$ cat config.mk
export PLATFORM = asap7
export DESIGN_NAME = reg_bus_master_flat
export DESIGN_NICKNAME = d
export VERILOG_FILES = /design/src/rtl/reg_bus_master_if.sv /design/src/rtl/reg_bus_master.sv /design/src/flat_wrapper.sv
export SDC_FILE = /design/constraint.sdc
export NUM_CORES = 1
export LEC_CHECK = 0
export ABC_CLOCK_PERIOD_IN_PS = 1261
export BUFFER_PORTS_ARGS = -buffer_cell BUFx4_ASAP7_75t_R
export CAP_MARGIN = 10
export CORE_MARGIN = 1
export CORE_UTILIZATION = 64
export CORNER = WC
export CTS_BUF_LIST = BUFx8_ASAP7_75t_R
export DETAILED_ROUTE_END_ITERATION = 10
export GPL_ROUTABILITY_DRIVEN = 0
export PLACE_DENSITY_LB_ADDON = 0.05
export SLEW_MARGIN = 20
export SYNTH_ARGS = -nofsm -noshare
export SYNTH_HDL_FRONTEND = slang
export SYNTH_SLANG_ARGS = --single-unit
$ cat constraint.sdc
# times in ps, capacitances in fF
create_clock -name clk_usb -period 1261 [get_ports clk_usb]
set_clock_uncertainty 15 [all_clocks]
set_input_delay 189.15 -clock clk_usb [delete_from_list [all_inputs] [get_ports clk_usb]]
set_output_delay 189.15 -clock clk_usb [all_outputs]
set_load 0.5 [all_outputs]
$ cat src/rtl/reg_bus_master_if.sv
// reg_bus_master_if: serial byte handshake plus shared register bus signals.
// master = the bus initiator, slave = PHY and register-mapped modules.
interface reg_bus_master_if;
    logic [7:0]  rx_data;
    logic        rx_valid;
    logic [7:0]  tx_data;
    logic        tx_valid;
    logic        tx_ready;
    logic [7:0]  reg_cmd;
    logic [15:0] reg_bytecount;
    logic [7:0]  reg_data_out;
    logic [7:0]  reg_data_in;
    logic        reg_read;
    logic        reg_write;

    modport master (
        input  rx_data,
        input  rx_valid,
        input  tx_ready,
        input  reg_data_in,
        output tx_data,
        output tx_valid,
        output reg_cmd,
        output reg_bytecount,
        output reg_data_out,
        output reg_read,
        output reg_write
    );

    modport slave (
        output rx_data,
        output rx_valid,
        output tx_ready,
        output reg_data_in,
        input  tx_data,
        input  tx_valid,
        input  reg_cmd,
        input  reg_bytecount,
        input  reg_data_out,
        input  reg_read,
        input  reg_write
    );
endinterface

$ cat src/rtl/reg_bus_master.sv
// reg_bus_master: parses cmd/ctrl/data frames into register bus strobes.
// Define REG_WRITE_ACK_EN to transmit 8'hA5 after every write frame.
module reg_bus_master #(
    parameter logic [23:0] TIMEOUT_CYCLES = 24'd1000000
) (
    input  logic             clk_usb,
    input  logic             reset,
    reg_bus_master_if.master bus,
    output logic             busy
);

    typedef enum logic [2:0] {
        IDLE,
        GET_CTRL,
        WR_DATA,
        RD_FETCH,
        RD_SEND
`ifdef REG_WRITE_ACK_EN
        , WR_ACK
`endif
    } state_t;

    state_t      state_q, state_d;
    logic [6:0]  idx_q, idx_d;
    logic [6:0]  len_q, len_d;
    logic [23:0] tmo_q, tmo_d;
    logic [7:0]  cmd_q, cmd_d;
    logic [15:0] cnt_q, cnt_d;
    logic [7:0]  dout_q, dout_d;
    logic        rd_q, rd_d;
    logic        wr_q, wr_d;
    logic [7:0]  txd_q, txd_d;
    logic        txv_q, txv_d;

    logic [23:0] tmo_inc;
    logic        tmo_hit;
    logic [6:0]  idx_inc;
    logic        last;

    assign tmo_inc = tmo_q + 24'd1;
    assign tmo_hit = (TIMEOUT_CYCLES != 24'd0)
                  && (tmo_inc == TIMEOUT_CYCLES);
    assign idx_inc = idx_q + 7'd1;
    assign last    = (idx_q == len_q - 7'd1);

    always_comb begin
        state_d = state_q;
        idx_d   = idx_q;
        len_d   = len_q;
        tmo_d   = '0;
        cmd_d   = cmd_q;
        cnt_d   = cnt_q;
        dout_d  = dout_q;
        rd_d    = 1'b0;
        wr_d    = 1'b0;
        txd_d   = txd_q;
        txv_d   = txv_q;
        unique case (state_q)
            IDLE: begin
                if (bus.rx_valid) begin
                    cmd_d   = bus.rx_data;
                    state_d = GET_CTRL;
                end
            end
            GET_CTRL: begin
                if (bus.rx_valid) begin
                    len_d = bus.rx_data[6:0];
                    idx_d = '0;
                    if (bus.rx_data[6:0] == 7'd0) begin
                        if (bus.rx_data[7]) begin
                            state_d = IDLE;
                        end else begin
`ifdef REG_WRITE_ACK_EN
                            state_d = WR_ACK;
                            txd_d   = 8'hA5;
                            txv_d   = 1'b1;
`else
                            state_d = IDLE;
`endif
                        end
                    end else if (bus.rx_data[7]) begin
                        // strobe is registered: raise it as RD_FETCH begins
                        state_d = RD_FETCH;
                        rd_d    = 1'b1;
                        cnt_d   = '0;
                    end else begin
                        state_d = WR_DATA;
                    end
                end else if (tmo_hit) begin
                    state_d = IDLE;
                end else begin
                    tmo_d = tmo_inc;
                end
            end
            WR_DATA: begin
                if (bus.rx_valid) begin
                    dout_d = bus.rx_data;
                    cnt_d  = {9'd0, idx_q};
                    wr_d   = 1'b1;
                    idx_d  = idx_inc;
                    if (last) begin
`ifdef REG_WRITE_ACK_EN
                        state_d = WR_ACK;
                        txd_d   = 8'hA5;
                        txv_d   = 1'b1;
`else
                        state_d = IDLE;
`endif
                    end
                end else if (tmo_hit) begin
                    state_d = IDLE;
                end else begin
                    tmo_d = tmo_inc;
                end
            end
            RD_FETCH: begin
                txd_d   = bus.reg_data_in;
                txv_d   = 1'b1;
                state_d = RD_SEND;
            end
            RD_SEND: begin
                if (bus.tx_ready) begin
                    txv_d = 1'b0;
                    idx_d = idx_inc;
                    if (last) begin
                        state_d = IDLE;
                    end else begin
                        state_d = RD_FETCH;
                        rd_d    = 1'b1;
                        cnt_d   = {9'd0, idx_inc};
                    end
                end
            end
`ifdef REG_WRITE_ACK_EN
            WR_ACK: begin
                if (bus.tx_ready) begin
                    txv_d   = 1'b0;
                    state_d = IDLE;
                end
            end
`endif
            default: state_d = IDLE;
        endcase
    end

    always_ff @(posedge clk_usb) begin
        if (reset) begin
            state_q <= IDLE;
            idx_q   <= '0;
            len_q   <= '0;
            tmo_q   <= '0;
            cmd_q   <= '0;
            cnt_q   <= '0;
            dout_q  <= '0;
            rd_q    <= 1'b0;
            wr_q    <= 1'b0;
            txd_q   <= '0;
            txv_q   <= 1'b0;
        end else begin
            state_q <= state_d;
            idx_q   <= idx_d;
            len_q   <= len_d;
            tmo_q   <= tmo_d;
            cmd_q   <= cmd_d;
            cnt_q   <= cnt_d;
            dout_q  <= dout_d;
            rd_q    <= rd_d;
            wr_q    <= wr_d;
            txd_q   <= txd_d;
            txv_q   <= txv_d;
        end
    end

    assign bus.reg_cmd       = cmd_q;
    assign bus.reg_bytecount = cnt_q;
    assign bus.reg_data_out  = dout_q;
    assign bus.reg_read      = rd_q;
    assign bus.reg_write     = wr_q;
    assign bus.tx_data       = txd_q;
    assign bus.tx_valid      = txv_q;
    assign busy              = (state_q != IDLE);

endmodule

$ cat src/flat_wrapper.sv
// flat-port wrapper written by rule: the top's interface ports become plain ports
module reg_bus_master_flat 
#(
    parameter logic [23:0] TIMEOUT_CYCLES = 24'd1000000
)
  (clk_usb, reset, busy, bus_rx_data, bus_rx_valid, bus_tx_ready, bus_reg_data_in, bus_tx_data, bus_tx_valid, bus_reg_cmd, bus_reg_bytecount, bus_reg_data_out, bus_reg_read, bus_reg_write);
  reg_bus_master_if bus_i ();
  input  logic clk_usb;
  input  logic reset;
  output logic busy;
  input wire logic [$bits(bus_i.rx_data)-1:0] bus_rx_data;
  input wire logic [$bits(bus_i.rx_valid)-1:0] bus_rx_valid;
  input wire logic [$bits(bus_i.tx_ready)-1:0] bus_tx_ready;
  input wire logic [$bits(bus_i.reg_data_in)-1:0] bus_reg_data_in;
  output wire logic [$bits(bus_i.tx_data)-1:0] bus_tx_data;
  output wire logic [$bits(bus_i.tx_valid)-1:0] bus_tx_valid;
  output wire logic [$bits(bus_i.reg_cmd)-1:0] bus_reg_cmd;
  output wire logic [$bits(bus_i.reg_bytecount)-1:0] bus_reg_bytecount;
  output wire logic [$bits(bus_i.reg_data_out)-1:0] bus_reg_data_out;
  output wire logic [$bits(bus_i.reg_read)-1:0] bus_reg_read;
  output wire logic [$bits(bus_i.reg_write)-1:0] bus_reg_write;
  assign bus_i.rx_data = bus_rx_data;
  assign bus_i.rx_valid = bus_rx_valid;
  assign bus_i.tx_ready = bus_tx_ready;
  assign bus_i.reg_data_in = bus_reg_data_in;
  assign bus_tx_data = bus_i.tx_data;
  assign bus_tx_valid = bus_i.tx_valid;
  assign bus_reg_cmd = bus_i.reg_cmd;
  assign bus_reg_bytecount = bus_i.reg_bytecount;
  assign bus_reg_data_out = bus_i.reg_data_out;
  assign bus_reg_read = bus_i.reg_read;
  assign bus_reg_write = bus_i.reg_write;
  reg_bus_master #(.TIMEOUT_CYCLES(TIMEOUT_CYCLES)) u_core (.clk_usb(clk_usb), .reset(reset), .bus(bus_i), .busy(busy));
endmodule
# Word-level counts from Yosys, hierarchy flattened
# Index checks and enable logic that the tools add are counted.
# W data, S select, Z words.
dict set report op_classes {
  addsub 3
  n_eq_ne 14
  n_mux 30
  n_bitwise 2
  n_reduce_logical 15
}
# cell count
set ops {}
lappend ops {{$mux W16} 6}
lappend ops {{$pmux W16 S3} 1}
lappend ops {{$add A24 B1 Y24 const B} 1}
lappend ops {{$eq A24 B20 Y1 const B} 1}
lappend ops {{$mux W3} 7}
lappend ops {{$mux W7} 3}
lappend ops {{$pmux W7 S3} 1}
lappend ops {{$pmux W3 S5} 1}
lappend ops {{$ne A2 B2 Y1 const B} 7}
lappend ops {{$mux W1} 8}
lappend ops {{$reduce_and A2 Y1} 4}
lappend ops {{$add A7 B1 Y7 const B} 1}
lappend ops {{$eq A7 B7 Y1} 1}
lappend ops {{$logic_not A7 Y1} 1}
lappend ops {{$reduce_and A7 Y1} 1}
lappend ops {{$sub A7 B1 Y7 const B} 1}
lappend ops {{$eq A3 B2 Y1 const B} 2}
lappend ops {{$reduce_bool A3 Y1} 2}
lappend ops {{$pmux W1 S2} 2}
lappend ops {{$reduce_and A4 Y1} 1}
lappend ops {{$reduce_or A2 Y1} 2}
lappend ops {{$reduce_or A4 Y1} 1}
lappend ops {{$eq A3 B1 Y1 const B} 1}
lappend ops {{$eq A3 B3 Y1 const B} 1}
lappend ops {{other kinds (6)} 7}
dict set report word_totals {
  register_bits 84
  in_bits 20
  out_inout_bits 44
  word_cells 75
}

# Logic depth before layout (Yosys ltp)
dict set report depth {
  depth_word 5
  ltp_mapped 10
}

# Least setup slack after synthesis
# OpenSTA, ideal clock, no wires.
dict set report synth_path {
  path_type {flip-flop to flip-flop}
  from {register u_core.tmo_q[0]}
  to {register u_core.tmo_q[19]}
  setup_time_ps 10.9
  t_arrival_ps 568.4
  setup_slack_ps 666.8
  stages_incl_launch_ff 9
  path_buffers 1
  synth_period_minus_slack_ps 594.2
  path_cell_list {DFFHQNx1 OR5x1 BUFx6f OR4x2 OR4x1 OA21x2 OR5x1 OAI21x1 NOR3x1}
}
dict set report synth_via {
  elab_chain_len 3
}
# element line_no
set synth_lines {}
lappend synth_lines {{from (decl)} reg_bus_master.sv:26} ;# logic [23:0] tmo_q, tmo_d;
lappend synth_lines {{from (signal assigned)} reg_bus_master.sv:163} ;# tmo_q <= tmo_d;
lappend synth_lines {{$add A24 B1 Y24 (*)} reg_bus_master.sv:40} ;# assign tmo_inc = tmo_q + 24'd1;
lappend synth_lines {{$eq A24 B20 Y1} reg_bus_master.sv:42} ;# && (tmo_inc == TIMEOUT_CYCLES);
lappend synth_lines {{$reduce_or A4 Y1 (no source line)} --}
# Every way passes the cells marked *; elsewhere a longest branch is shown, timed or not.
# A chain may end at the register's enable or synchronous reset.

# Final worst setup path
# Same ends and word-level chain as after synthesis.

==> load_flow_metrics.sql <==
INSERT INTO impl_metrics (metric_group, metric, value, unit) VALUES
('yosys', 'yosysMostFrequentCell', 'DFFHQNx1_ASAP7_75t_R', ''),
('layout', 'finish.utilization', '70.3', '%'),
('die', 'number_of_primary_i_o_pins', '64', ''),
('power_and_ir_drop', 'p_seq_share', '41.5', '%'),
('grt', 'grt_first_pass_wirelength', '1740', 'um'),
('layout', 'areaGrowthSynthToFinish', '7.38', '%'),
('layout', 'design_area', '63.8', 'um^2'),
('grt', 'grt_remaining_overflow', '0', ''),
('die', 'die_area', '135', 'um^2'),
('power_and_ir_drop', 'power.density', '2940', 'nW/um^2'),
('die', 'floorplan.initialDensity', '65.5', '%'),
('yosys', 'synthTopCellsByArea', 'DFFHQNx1_ASAP7_75t_R (37%), BUFx2_ASAP7_75t_R (8.3%), OA211x2_ASAP7_75t_R (8.0%)', ''),
('sta', 'layout_min_cycle_time', '647', 'ps'),
('worst_setup_path', 'timing.critical_path.fanout_max', '10', ''),
('detailed_routing', 'routed_via_density', '7.24', ''),
('sta', 'total_count_of_max_transition_violations_in_the_final_report', '0', ''),
('die', 'chipWidth', '11.6', 'um'),
('detailed_routing', 'route.detailed.drc', '0', ''),
('placement', 'dpl_cell_area', '61.7', 'um^2'),
('layout', 'post_route_cells_drive_above_1_share', '36.6', '%'),
('layout', 'fin_cells', '565', ''),
('clock_network', 'cts.clk_slew.worst_paths', '24', 'ps'),
('yosys', 'synth_top_cell_by_area', 'DFFHQNx1_ASAP7_75t_R', ''),
('yosys', 'postSynth.asyncResetShare', '0', '%'),
('yosys', 'synth_top_area_share', '36.8', '%'),
('clock_network', 'cts_resized', '0', ''),
('clock_network', 'clk_latency', '76', 'ps'),
('worst_setup_path', 'worstSetupStartpoint', 'u_core.tmo_q[0]', ''),
('placement', 'place_inst', '549', ''),
('worst_setup_path', 'rr_startpoint', 'u_core.tmo_q[0]', ''),
('power_and_ir_drop', 'p_switching', '57.5', 'uW'),
('detailed_routing', 'ant_nets', '0', ''),
('layout', 'final.fill_count', '499', ''),
('worst_setup_path', 'worstPathArrival', '697', 'ps'),
('worst_setup_path', 'worstSetupEndpointType', 'flop', ''),
('power_and_ir_drop', 'share_comb_of_total_power', '36.3', '%'),
('clock_network', 'htreeDepth', '3', ''),
('die', 'std_cell_core_area', '90.8', 'um^2'),
('clock_network', 'cts_num_sinks', '75', ''),
('power_and_ir_drop', 'power.leakage', '873', 'nW'),
('yosys', 'seq_area_frac_synth', '36.8', '%'),
('sta', 'worst_hold_slack', '82.9', 'ps'),
('sta', 'fin_crit_sh', '51.3', '%'),
('layout', 'combined_flip_flop_and_latch_cell_area', '21.9', 'um^2'),
('detailed_routing', 'drtIter0Drc', '94', ''),
('sta', 'final_hold_viol_count', '0', ''),
('clock_network', 'post_cts.repair.setup_buffers', '0', ''),
('yosys', 'synthesis.area_per_instance', '0.121', 'um^2'),
('sta', 'slew_headroom', '36.4', '%'),
('layout', 'antennaDiodeCount', '0', ''),
('placement', 'detailedPlacementHpwl', '758', 'um'),
('detailed_routing', 'wl_per_cell', '1.86', 'um'),
('placement', 'detailedPlace.worstSlack', '626', 'ps'),
('worst_setup_path', 'start_kind', 'flop', ''),
('yosys', 'postSynthCellCount', '490', ''),
('yosys', 'synth.lib_cells_used.distinct', '36', ''),
('layout', 'layout_net_count', '510', ''),
('die', 'floorplan.die.height', '11.6', 'um'),
('layout', 'multi_input_comb_area', '29.2', 'um^2'),
('sta', 'timing.setup.tns', '0', 'ps'),
('status', 'outcome', 'completed', ''),
('die', 'rows', '35', ''),
('detailed_routing', 'drt_pass1_iterations', '3', ''),
('grt', 'grt_usage', '9.64', '%'),
('clock_network', 'tritoncts', 'built', ''),
('flow_run', 'max_cap_viol_count', '0', ''),
('grt', 'number_of_global_route_vias_before_repair', '3826', ''),
('detailed_routing', 'm2Wirelength', '425', 'um'),
('clock_network', 'numCtsBuffers', '9', ''),
('power_and_ir_drop', 'clock_power_share', '22.2', '%'),
('yosys', 'synth.cells.most_frequent', 'DFFHQNx1_ASAP7_75t_R (75), BUFx2_ASAP7_75t_R (68), INVx1_ASAP7_75t_R (61)', '');
[logic make-up after synthesis]
logic type	Yosys count	synth area share, %
compound gates	112	21.1
xor+xnor	13	3.51
buf+inv	135	14.1
flops	75	36.8
other cells	1	0.0736
simple gates	154	24.5
[state kept, by name, indices dropped and copies added, names as in the netlist]
register and cells:
u_core.tmo_q 24, u_core.bus.reg_bytecount 7, u_core.len_q 7, u_core.idx_q 7, u_core.bus.tx_valid 1, u_core.bus.reg_data_out 8, u_core.bus.reg_cmd 8, u_core.bus.reg_write 1
u_core.bus.tx_data 8, u_core.bus.reg_read 1, u_core.state_q 3
[power by group through the flow]
stage	registers [mW]	logic, mW	clock network (mW)
floorplan	0.0785	0.0614	0
global placement	0.0798	0.0673	0
detailed placement	0.0799	0.0680	0
CTS	0.0779	0.0683	0.0421
global route	0.0785	0.0719	0.0437
finish	0.0778	0.0681	0.0418
[final timing paths]
kind / end / slack [ps] / cells after the start
max: u_core.tmo_q[19] / 614 / 7
min: u_core.tmo_q[4] / 83 / 2
max reg2reg: u_core.tmo_q[19] / 614 / 7
min reg2reg: u_core.tmo_q[4] / 83 / 2
[layer usage]
layer,up-vias,global-route usage [%]
M5,0,3.15
M2,2197,22.7
M4,44,3.34
M1,1614,-
M7,-,0
M3,233,18.1
M6,0,0
[cell usage in the layout, fill, tap and decap left out, types with 2 or more instances in the layout]
master	netlist	routed
DFFHQNx1_ASAP7_75t_R	75	75
INVx1_ASAP7_75t_R	61	61
BUFx4_ASAP7_75t_R	0	54
OA211x2_ASAP7_75t_R	41	41
NAND2x1_ASAP7_75t_R	35	35
AND3x1_ASAP7_75t_R	27	27
OA21x2_ASAP7_75t_R	22	22
AO21x1_ASAP7_75t_R	20	20
OR3x1_ASAP7_75t_R	19	19
NOR2x1_ASAP7_75t_R	17	17
OR2x2_ASAP7_75t_R	15	15
OR4x1_ASAP7_75t_R	13	13
OAI21x1_ASAP7_75t_R	13	13
TIELOx1_ASAP7_75t_R	1	9
BUFx8_ASAP7_75t_R	0	9
XNOR2x2_ASAP7_75t_R	8	8
OR5x2_ASAP7_75t_R	5	5
AOI21x1_ASAP7_75t_R	5	5
XOR2x2_ASAP7_75t_R	5	5
OR5x1_ASAP7_75t_R	4	4
OR4x2_ASAP7_75t_R	4	4
AND2x2_ASAP7_75t_R	4	4
OAI22x1_ASAP7_75t_R	4	4
OR2x4_ASAP7_75t_R	3	3
AND4x1_ASAP7_75t_R	3	3
INVx3_ASAP7_75t_R	0	3
NOR3x1_ASAP7_75t_R	2	2
AO22x1_ASAP7_75t_R	2	2
AO32x1_ASAP7_75t_R	2	2
INVx2_ASAP7_75t_R	0	2
[area by class of cell]
type | instances | area share [%]
timing repair buffer | 55 | 8.75
tap | 70 | 3.20
multi-input combinational | 279 | 45.7
tie | 9 | 0.617
clock inverter | 7 | 0.822
clock buffer | 9 | 2.47
inverter | 61 | 4.18
sequential | 75 | 34.3
[worst max-delay path: stages, from the launching register on]
cell and delay [ps]:
DFFHQNx1_ASAP7_75t_R 105, OR5x1_ASAP7_75t_R 114, OR4x2_ASAP7_75t_R 101, OR4x1_ASAP7_75t_R 72, OA21x2_ASAP7_75t_R 34, OR5x1_ASAP7_75t_R 84
OAI21x1_ASAP7_75t_R 63, NOR3x1_ASAP7_75t_R 45
Power figures use the tool's default switching activity.
